--- src/rtl/ring_pe_port.sv ---
// Ring-network PE port: two-VC injection toward cw/ccw links and
// two-VC ejection to the PE, phased by a free-running polarity bit.
module ring_pe_port (
    input  logic        clk,
    input  logic        reset,
    output logic        polarity,
    input  logic        pesi,
    output logic        peri,
    input  logic [63:0] pedi,
    output logic        cwso,
    input  logic        cwri,
    output logic [63:0] cwdo,
    output logic        ccwso,
    input  logic        ccwri,
    output logic [63:0] ccwdo,
    input  logic        ejsi,
    output logic        ejri,
    input  logic [63:0] ejdi,
    output logic        peso,
    input  logic        pero,
    output logic [63:0] pedo
);

    logic             pol_q;
    logic [1:0]       ifull_q, ifull_d;
    logic [1:0][63:0] ibuf_q, ibuf_d;
    logic [1:0]       efull_q, efull_d;
    logic [1:0][63:0] ebuf_q, ebuf_d;
    logic             rr_q, rr_d;

    logic        isel;
    logic        isend;
    logic [63:0] ipkt;
    logic [63:0] idata;
    logic        isend_done;
    logic        inj_keep;
    logic        eslot;
    logic        ej_acc;
    logic        esel;
    logic        deliver;
    logic        unused_vc;

    assign polarity = pol_q;

    // The VC not currently owned by the link phase is the only one allowed out.
    assign isel  = ~pol_q;
    assign isend = ifull_q[isel];
    assign ipkt  = ibuf_q[isel];
    assign idata = {ipkt[63:56], ipkt[55:48] >> 1, ipkt[47:0]};

    assign cwso  = isend & ~ipkt[62];
    assign ccwso = isend & ipkt[62];
    assign cwdo  = cwso ? idata : 64'd0;
    assign ccwdo = ccwso ? idata : 64'd0;

    assign isend_done = (cwso & cwri) | (ccwso & ccwri);

    assign peri     = ~ifull_q[pol_q];
    assign inj_keep = pesi & peri & (|pedi[55:48]);

    assign eslot  = ~pol_q;
    assign ejri   = ~efull_q[eslot];
    assign ej_acc = ejsi & ejri;

    assign peso    = |efull_q;
    assign esel    = efull_q[rr_q] ? rr_q : ~rr_q;
    assign pedo    = peso ? ebuf_q[esel] : 64'd0;
    assign deliver = peso & pero;

    assign unused_vc = pedi[63] ^ ejdi[63];

    always_comb begin
        ifull_d = ifull_q;
        ibuf_d  = ibuf_q;
        efull_d = efull_q;
        ebuf_d  = ebuf_q;
        rr_d    = rr_q;
        if (isend_done) begin
            ifull_d[isel] = 1'b0;
        end
        if (inj_keep) begin
            ifull_d[pol_q] = 1'b1;
            ibuf_d[pol_q]  = {pol_q, pedi[62:0]};
        end
        if (ej_acc) begin
            efull_d[eslot] = 1'b1;
            ebuf_d[eslot]  = {eslot, ejdi[62:0]};
        end
        if (deliver) begin
            efull_d[esel] = 1'b0;
            rr_d          = ~esel;
        end
    end

    always_ff @(posedge clk or negedge reset) begin
        if (!reset) begin
            pol_q   <= 1'b0;
            ifull_q <= '0;
            ibuf_q  <= '0;
            efull_q <= '0;
            ebuf_q  <= '0;
            rr_q    <= 1'b0;
        end else begin
            pol_q   <= ~pol_q;
            ifull_q <= ifull_d;
            ibuf_q  <= ibuf_d;
            efull_q <= efull_d;
            ebuf_q  <= ebuf_d;
            rr_q    <= rr_d;
        end
    end

endmodule
--- config.mk ---
export PLATFORM = ihp-sg13g2
export DESIGN_NAME = ring_pe_port
export DESIGN_NICKNAME = d
export VERILOG_FILES = /design/src/rtl/ring_pe_port.sv
export SDC_FILE = /design/constraint.sdc
export NUM_CORES = 1
export LEC_CHECK = 0
export ABC_AREA = 1
export BUFFER_PORTS_ARGS = -buffer_cell sg13g2_buf_2
export CAP_MARGIN = 20
export CORE_UTILIZATION = 48
export CTS_BUF_LIST = sg13g2_buf_4
export DETAILED_ROUTE_END_ITERATION = 8
export PLACE_DENSITY_LB_ADDON = 0.2
export SYNTH_ARGS = -nofsm -noshare
export SYNTH_HDL_FRONTEND = slang
export SYNTH_SLANG_ARGS = --single-unit
--- constraint.sdc ---
create_clock -name clk -period 1.1 [get_ports clk]
set_input_delay 0.165 -clock clk [delete_from_list [all_inputs] [get_ports clk]]
set_output_delay 0.165 -clock clk [all_outputs]
set_load 0.01 [all_outputs]
==> metrics.txt, run 1 <==
cell count after synthesis 1493; share of the clock period used by the worst path after layout 134.3%; worst slew margin relative to its limit 91.05%; number of max-fanout violations in the final report 0; critical path peak fanout 6; dpl cells 1982; failing checks negative setup slack; Worst Setup End Kind output pin; proportion of netlist area held by the largest area contributor 50.18%; layout cell share with drive strength beyond 1 42.18%; routed wire length 56.46 mm; Final Setup Violations 431; Simple-Gate Fraction of Synth Area 23.75%; synthesis warning total 1; Metal3 wirelength from detailed routing 25.21 mm; Worst Setup Path Type flop to output pin; antenna violations before repair 0; library cell with the largest summed area after synthesis dfrbpq_1; setup slack after layout -376.8 ps; placer's final routability congestion estimate 0.5554; global-route wire length before repair 85.03 mm; area taken by flip-flops and latches 12740 sq um; Congestion Overflow GR 0; mux cell area share after synthesis 4.360%; fill count 2401; post-detailed-route DRC marker count 0; power density normalized to cell area 1270 nW/um^2; number of inserted diodes 0; post-layout minimum cycle time 1477 ps; average footprint of a synthesized cell 17.00 sq um; effective utilization at floorplan 48.78%; routed via count 11990; kind of path behind the tightest hold check input pin to flop; Final ANT Viol Nets 0; total negative slack for setup checks -79020 ps; final worst clock skew 24.30 ps; fraction of the mapped netlist area in compound gates 9.342%; TritonCTS Sinks 260; Worst Path Arrival 1310 ps; drt wl/cell 25.15 um; sequential-to-total area share from yosys stat 50.18%; root cell of the clock tree buf_4; type of origin of the critical path flop; slew at the pin closest to its max-slew limit 224.5 ps; Cell variety after synth 26; result of the run complete, but fails checks; top post-synthesis cells by count nand2_1 (310), dfrbpq_1 (260), nand2_2 (205); number of DRC markers in iteration 0 516; setup repair after global routing missed its margin true; growth of design area from synthesis to finish 38.66%; cell with the most instances after synthesis nand2_1; DIE HEIGHT 265.0 um; Area contributors post-synth dfrbpq_1 (50%), nand2_1 (8.9%), nand2_2 (8.8%), o21ai_1 (6.8%), buf_16 (4.6%); via count of the first global-routing pass 12650; die outline area 70200 sq um; Overall Power 0.04470 W; global-route usage over all layers 10.10%; cts bufs inserted 54; Port Buffer Count 327; H-tree levels 3; die width 265.0 um; final standard cell utilization of the core 67.64%; number of synthesized register bits 260; Peak supply drop 0.02137 V; clock-pin slew of the registers on the worst-case setup and hold paths 50 ps; final hold violation count 0; xor/xnor cell area share of the yosys netlist 0%; number of non-filler instances in the completed layout 2245; average via count per standard cell 5.339; Metal4 routed WL 895 um; max-capacitance violation count 0; clk buf depth 3; Leak 1409 nW; fmax 677.1 MHz; top routing layer in use Metal4; number of nets in the layout 2352; largest net degree at the start of global routing 9; num rows 60; count of TritonRoute iterations in the first routing pass 4; insertion delay of the later-clocked pin in the worst-skew pair 390 ps; main combinational cell family by area after synthesis simple AND/OR/NAND/NOR gates; Metal2 Routed Length 30.36 mm; Floorplan Core Area 52040 sq um; clock tree from TritonCTS built; max-slew violation count 0; area of combinational cells with multiple inputs 9776 sq um; DPL Wire Length 41.81 mm; required time of the critical path 940 ps; total I/O pin count 333; post-synthesis instance area 25380 sq um; tap cell count 0; Primary FF master, synth dfrbpq_1
==> logic make-up (layout without fill, tap and decap cells) <==
kind of cell / Yosys count / in the layout
AOI/OAI and AO/OA: 261 / 261
buffers and inverters: 244 / 994
DFF: 260 / 260
muxes: 61 / 61
other: 1 / 3
and+or+nand+nor: 666 / 666
==> final timing paths <==
kind	start	to	slack [ps]	cells after the start
setup / recovery	polarity$_DFF_PN0_	ccwdo[9]	-380	9
hold / removal	pedi[52]	ibuf_q[116]$_DFFE_PN0P_	50	4
setup reg to reg	polarity$_DFF_PN0_	ibuf_q[79]$_DFFE_PN0P_	-140	11
hold reg to reg	ebuf_q[52]$_DFFE_PN0P_	ebuf_q[52]$_DFFE_PN0P_	290	2
max in group asynchronous	reset	ebuf_q[13]$_DFFE_PN0P_	650	4
min in group asynchronous	reset	ebuf_q[25]$_DFFE_PN0P_	80	2
==> cell type report <==
type	count	share of cell area (%)
Tie cell	3	0.06186
Clock inverter	27	0.4743
Inverter	141	2.263
Clock buffer	57	2.351
Timing Repair Buffer	769	30.86
Multi-Input combinational cell	988	27.78
Sequential cell	260	36.21
==> cells in the final DEF (no fill, tap or decap), types with 4 or more instances in the layout <==
cell / Yosys / routed
dlygate4sd3_1: 0 / 125
buf_8: 26 / 104
nor2b_1: 22 / 14
inv_2: 4 / 17
buf_1: 5 / 96
nor2_2: 9 / 11
nand2_1: 310 / 297
mux2_1: 61 / 58
nor2_1: 7 / 5
a21oi_2: 0 / 33
buf_2: 29 / 380
inv_1: 135 / 149
a21oi_1: 68 / 35
dfrbpq_1: 260 / 256
nand2_2: 205 / 218
buf_4: 17 / 79
and2_1: 62 / 62
nor2b_2: 44 / 52
o21ai_1: 191 / 191
buf_16: 26 / 42
dfrbpq_2: 0 / 4
==> power breakdown <==
part / switching [W] / internal, W
Sequential: 0.00155 / 0.0189
Clock: 0.00233 / 0.00200
Combinational: 0.00882 / 0.0111
==> worst max-delay path, stage by stage, from the launching register on <==
cell      delay, ps
dfrbpq_2        260
nand2_2          70
nand2_2          60
inv_2            40
nor2_2           90
inv_4            70
buf_2           100
buf_4           100
nor2b_2          50
buf_2            90
==> layer usage <==
metal	GRT usage [%]	vias to the layer above
Metal2	24.60	5470
Metal5	0	-
Metal4	0.07986	0
Metal1	-	6359
Metal3	16.45	157
==> timing repair <==
item | CTS | global route
hold buffers | 120 | 5
endpoints found under the hold margin | 239 | 8
gates resized for setup | 151 | 88
endpoints found under the setup margin | 323 | 437
setup buffers | 34 | 32
pin swaps | 32 | 35
==> through the flow <==
| step | cell area (sq um) | hold WS [ps] | setup slack, ps |
|---|---|---|---|
| 6_report | 35200 | 46.33 | -376.8 |
| 5_1_grt | 35200 | 8.919 | -509.9 |
| 2_1_floorplan | 25400 | 240.7 | 72.53 |
| 3_3_place_gp | 29630 | 267.5 | -56.89 |
| 4_1_cts | 34180 | 11.15 | -386.7 |
| 3_5_place_dp | 29640 | 275.6 | -126.4 |
==> registers in the layout, summed over array words and instances, names as in the netlist <==
signal and cells:
ibuf_q 126, polarity 1, efull_q 2, ebuf_q 128, rr_q 1, ifull_q 2
(Power assumes the default switching activity.)
==> run 2, diff against run 1 <==
Settings changed: CELL_PAD_IN_SITES_DETAIL_PLACEMENT set to 1, CELL_PAD_IN_SITES_GLOBAL_PLACEMENT set to 2, CORE_UTILIZATION 48 to 37.
==> metrics.txt, run 2 (synthesized netlist as in run 1, its figures left out) <==
count of TritonRoute iterations in the first routing pass 4; final standard cell utilization of the core 53.77%; max-capacitance violation count 0; routed via count 11930; power density normalized to cell area 1283 nW/um^2; Final Setup Violations 451; drt wl/cell 27.45 um; Port Buffer Count 327; Final ANT Viol Nets 0; DIE HEIGHT 296.9 um; routed wire length 62.28 mm; Critical Path End ccwdo[42]; clock-pin slew of the registers on the worst-case setup and hold paths 50 ps; insertion delay of the later-clocked pin in the worst-skew pair 410 ps; global-route wire length before repair 93.32 mm; max-slew violation count 0; effective utilization at floorplan 37.75%; registers with the highest flip-flop counts ebuf_q x128, ibuf_q x126; Worst Hold Depth 4; share of the clock period used by the worst path after layout 149.4%; Leak 2085 nW; Worst Setup Path Type flop to output pin; tap cell count 0; total I/O pin count 333; flop-to-flop setup slack -300 ps; number of cells on the worst reg-to-reg path 14; cts bufs inserted 56; post-layout minimum cycle time 1643 ps; Worst Setup End Kind output pin; clock tree from TritonCTS built; Congestion Overflow GR 0; global-route usage over all layers 8.881%; kind of path behind the tightest hold check input pin to flop; worst flop-to-flop path startpoint polarity$_DFF_PN0_; growth of design area from synthesis to finish 42.44%; worst slew margin relative to its limit 90.06%; average via count per standard cell 5.257; antenna violations before repair 0; Overall Power 0.04638 W; DPL Wire Length 46.59 mm; number of inserted diodes 0; num rows 68; Floorplan Core Area 67240 sq um; number of nets in the layout 2385; post-detailed-route DRC marker count 0; failing checks negative setup slack; setup slack after layout -543.4 ps; slew at the pin closest to its max-slew limit 249.1 ps; area of combinational cells with multiple inputs 9836 sq um; required time of the critical path 940 ps; first element of the critical path polarity$_DFF_PN0_; largest net degree at the start of global routing 9; type of origin of the critical path flop; root cell of the clock tree buf_4; commonest non-fill, non-tap cells in the layout buf_2 (378), nand2_1 (301), dfrbpq_1 (256); clk buf depth 3; endpoint of the lowest-slack register-to-register path ibuf_q[118]$_DFFE_PN0P_; layout cell share with drive strength beyond 1 43.01%; critical path peak fanout 5; area taken by flip-flops and latches 12740 sq um; number of DRC markers in iteration 0 487; H-tree levels 3; number of max-fanout violations in the final report 0; largest reg by FF count ebuf_q; most common library cell in the layout ignoring fill and taps buf_2; final worst clock skew 20.66 ps; placer's final routability congestion estimate 0.5460; setup repair after global routing missed its margin true; result of the run complete, but fails checks; die width 296.9 um; fmax 608.5 MHz; TritonCTS Sinks 260; Peak supply drop 0.04364 V; via count of the first global-routing pass 13310; fill count 4374; Worst Path Arrival 1480 ps; number of flip-flops in the largest register 128; die outline area 88160 sq um; final hold violation count 0
## run 2: changes by cell type in the layout (fill, tap and decap cells not counted), sizes merged
cell and delta:
inv -7, buf +33, dlygate4sd3 -2
## run 2: worst min-delay path by stage
stage,startpoint,to,slack [ps]
2_1_floorplan,ejsi,ebuf_q[63]$_DFFE_PN0P_,240
3_3_place_gp,ebuf_q[63]$_DFFE_PN0P_,ebuf_q[63]$_DFFE_PN0P_,260
3_5_place_dp,ibuf_q[63]$_DFFE_PN0P_,ibuf_q[63]$_DFFE_PN0P_,270
4_1_cts,pedi[50],ibuf_q[50]$_DFFE_PN0P_,0.06
5_1_grt,pedi[49],ibuf_q[113]$_DFFE_PN0P_,-0.8
6_report,pedi[49],ibuf_q[113]$_DFFE_PN0P_,40
## run 2: routing by layer
layer / up-vias / routed length [um] / GRT usage, %
Metal3: 21 / 27450 / 14.49
Metal1: 6416 / - / -
Metal2: 5490 / 34730 / 21.72
Metal4: 0 / 109 / 0
Metal5: - / 0 / 0
## run 2: layout make-up
type | instances | share of cell area, %
Clock buffer | 57 | 2.288
Clock inverter | 20 | 0.3111
Inverter | 141 | 2.198
Multi-Input combinational cell | 988 | 27.20
Sequential cell | 260 | 35.25
Tie cell | 3 | 0.06022
Timing Repair Buffer | 800 | 32.69
## run 2: timing repair
action	CTS	global route
endpoints found under the setup margin	369	450
pin swaps	36	58
hold buffers	119	4
setup buffers	38	41
hold endpoints to repair	237	6
resized for setup	212	138
## run 2: worst max-delay path, stage by stage, from the launching register on
cell	delay [ps]
dfrbpq_2	220
buf_8	90
nand2_1	70
nand2_2	70
inv_2	40
nor2_2	90
inv_4	90
buf_8	100
buf_16	70
buf_16	70
nor2b_2	60
buf_2	100
## run 2: per-stage QoR
| stage | setup WS (ps) | setup TNS [ps] | cells | cell area (sq um) | hold WS, ps |
|---|---|---|---|---|---|
| 4_1_cts | -502.1 | -98180 | 2233 | 34610 | 0.06029 |
| 3_5_place_dp | -221.3 | -12680 | 2001 | 29570 | 268.6 |
| 2_1_floorplan | 72.53 | 0 | 1495 | 25400 | 240.7 |
| 5_1_grt | -647.2 | -179020 | 2269 | 36160 | -0.7720 |
| 6_report | -543.4 | -131230 | 2269 | 36160 | 38.35 |
| 3_3_place_gp | -97.87 | -5705 | 1997 | 29540 | 261.9 |
## run 2: power breakdown
group	total (W)	internal, W	switching, W
logic	0.0216	0.0123	0.00929
registers	0.0205	0.0190	0.00150
clock network	0.00432	0.00196	0.00236
total	0.0464	0.0332	0.0131
==> run 3, diff against run 2 <==
Settings changed: ABC_AREA 1 to unset, CORE_UTILIZATION 37 to 39.
==> metrics.txt, run 3 <==
top post-synthesis cells by count mux2_1 (314), dfrbpq_1 (260), nand2_1 (129); num rows 63; fraction of the mapped netlist area in compound gates 2.983%; sequential-to-total area share from yosys stat 55.99%; root cell of the clock tree buf_4; largest incremental delay on the critical path 220 ps; cts bufs inserted 58; Hold Worst Slack 45.92 ps; average footprint of a synthesized cell 22.57 sq um; post-detailed-route DRC marker count 0; number of DRC markers in iteration 0 317; critical path peak fanout 8; registers with the highest flip-flop counts ebuf_q x128, ibuf_q x126; type of origin of the critical path flop; TritonCTS Sinks 260; Congestion Overflow GR 0; Primary FF master, synth dfrbpq_1; main combinational cell family by area after synthesis multiplexers; combinational share of power 42.5%; area taken by flip-flops and latches 12740 sq um; Worst Setup End Kind output pin; post-synthesis instance area 22750 sq um; DPL Wire Length 40.22 mm; die width 276.5 um; final worst clock skew 19.13 ps; number of flip-flops in the largest register 128; failing checks negative setup slack; Area contributors post-synth dfrbpq_1 (56%), mux2_1 (25%), and2_1 (5.0%), nand2_1 (4.1%), a21oi_1 (2.6%); number of max-fanout violations in the final report 0; routed wire length 54.51 mm; DIE HEIGHT 276.5 um; power density normalized to cell area 1189 nW/um^2; max-capacitance violation count 0; H-tree levels 3; cell count after synthesis 1008; total negative slack for setup checks -74190 ps; slowest library cell on the worst path dfrbpq_2; Worst Setup Path Type flop to output pin; largest net degree at the start of global routing 9; Final Setup Violations 294; setup slack after layout -451.1 ps; internal power 0.03003 W; total I/O pin count 333; cell area after layout 34230 sq um; mux cell area share after synthesis 25.40%; Critical Path End ccwdo[20]; final hold violation count 0; Floorplan Core Area 57380 sq um; max-slew violation count 0; share of the clock period used by the worst path after layout 141.0%; Clock power frac 11.4%; required time of the critical path 940 ps; Port Buffer Count 327; fill count 3259; most common library cell in the layout ignoring fill and taps buf_2; Post-DP Area 27570 sq um; worst slew margin relative to its limit 91.02%; worst setup slack after placement -126.4 ps; layout cell share with drive strength beyond 1 45.28%; number of cells on the worst reg-to-reg path 7; Peak supply drop 0.03357 V; worst flop-to-flop path startpoint polarity$_DFF_PN0_; flop-to-flop setup slack -60 ps; synthesis warning total 1; slew at the pin closest to its max-slew limit 225.3 ps; area of combinational cells with multiple inputs 9455 sq um; Simple-Gate Fraction of Synth Area 9.883%; xor/xnor cell area share of the yosys netlist 0%; switching part of the total power 26.16%; antenna violations before repair 0; global-route wire length before repair 81.42 mm; effective utilization at floorplan 39.64%; library cell with the largest summed area after synthesis dfrbpq_1; via count of the first global-routing pass 11010; kind of path behind the tightest hold check input pin to flop; average via count per standard cell 5.500; post-layout minimum cycle time 1551 ps; largest reg by FF count ebuf_q; number of nets in the layout 1827; fmax 644.7 MHz; number of synthesized register bits 260; global-route usage over all layers 9.056%; result of the run complete, but fails checks; insertion delay of the later-clocked pin in the worst-skew pair 400 ps; routed via count 9498; proportion of netlist area held by the largest area contributor 55.99%; switching power 0.01064 W; tap cell count 0; die outline area 76460 sq um; count of TritonRoute iterations in the first routing pass 4; setup repair after global routing missed its margin true; drt wl/cell 31.57 um; Cell variety after synth 25; first element of the critical path polarity$_DFF_PN0_; commonest non-fill, non-tap cells in the layout buf_2 (344), mux2_1 (308), dfrbpq_1 (256); cell with the most instances after synthesis mux2_1; clk buf depth 3; Seq pwr share 46.1%; Leak 1679 nW; placer's final routability congestion estimate 0.5356; number of inserted diodes 0; clock tree from TritonCTS built; Final ANT Viol Nets 0; growth of design area from synthesis to finish 50.47%; Worst Path Arrival 1390 ps; Overall Power 0.04068 W; clock-pin slew of the registers on the worst-case setup and hold paths 50 ps; endpoint of the lowest-slack register-to-register path ibuf_q[64]$_DFFE_PN0P_; ordered cell list for the critical path buf_8 > buf_2 > buf_8 > buf_4 > mux2_2 > and2_1 > buf_2
-- run 3: cell count changes after synthesis, sizes merged, moves of 14 or more --
cell	delta
nor2b	-64
nor2	-14
mux2	+257
and2	+64
buf	-26
o21ai	-185
inv	-133
nand2	-386
-- run 3: layer usage --
layer | wire, um | track usage, % | share of wire (%)
Metal5 | 0 | 0 | 0
Metal4 | 314 | 0.07900 | 0.58
Metal3 | 22640 | 13.84 | 42
Metal2 | 31560 | 23.28 | 58
-- run 3: layout make-up --
type	instances	area share, %
Sequential cell	260	37.23
Clock buffer	65	2.757
Clock inverter	30	0.5407
Inverter	8	0.1908
Timing Repair Buffer	699	31.59
Tie cell	3	0.06361
Multi-Input combinational cell	662	27.62
-- run 3: cell families (layout without fill, tap and decap cells) --
| kind of cell | Yosys count | after routing |
|---|---|---|
| buf+inv | 85 | 802 |
| mux | 318 | 318 |
| flops | 260 | 260 |
| other cells | 1 | 3 |
| simple gates | 270 | 270 |
| compound gates | 74 | 74 |
-- run 3: how the worst min path moves through the flow --
stage	startpoint	end	slack [ps]	cells after the start
6_report	pedi[53]	ibuf_q[117]$_DFFE_PN0P_	50	3
5_1_grt	pedi[54]	ibuf_q[54]$_DFFE_PN0P_	6	3
4_1_cts	pedi[49]	ibuf_q[49]$_DFFE_PN0P_	10	3
3_5_place_dp	ebuf_q[63]$_DFFE_PN0P_	ebuf_q[63]$_DFFE_PN0P_	260	1
3_3_place_gp	ebuf_q[63]$_DFFE_PN0P_	ebuf_q[63]$_DFFE_PN0P_	260	1
2_1_floorplan	ibuf_q[63]$_DFFE_PN0P_	ibuf_q[63]$_DFFE_PN0P_	250	1
-- run 3: power groups by stage --
stage	Combinational (W)	Clock (W)	Sequential, W
2_1_floorplan	0.00645	0	0.0183
6_report	0.0173	0.00464	0.0188
3_5_place_dp	0.0117	0	0.0187
3_3_place_gp	0.0115	0	0.0186
5_1_grt	0.0185	0.00515	0.0190
4_1_cts	0.0161	0.00472	0.0187
-- run 3: critical path, delay by kind of cell, from the launching register on --
kind                   cells  cell delay, ps
muxes                      1             210
DFF                        1             220
buffers and inverters      5             480
and+or+nand+nor            1              90
-- run 3: stage by stage --
stage          utilization [%]  instances
2_1_floorplan                -       1010
3_3_place_gp             48.05       1464
3_5_place_dp             48.05       1464
4_1_cts                  57.32       1705
5_1_grt                  59.65       1727
6_report                 59.65       1727
-- run 3: timing repair --
item                                    4_1_cts  5_1_grt
hold buffers                                122        4
pin swaps                                    58       43
endpoints found under the hold margin       239        5
setup buffers                                25       26
resized for setup                           279      120
endpoints found under the setup margin      233      418
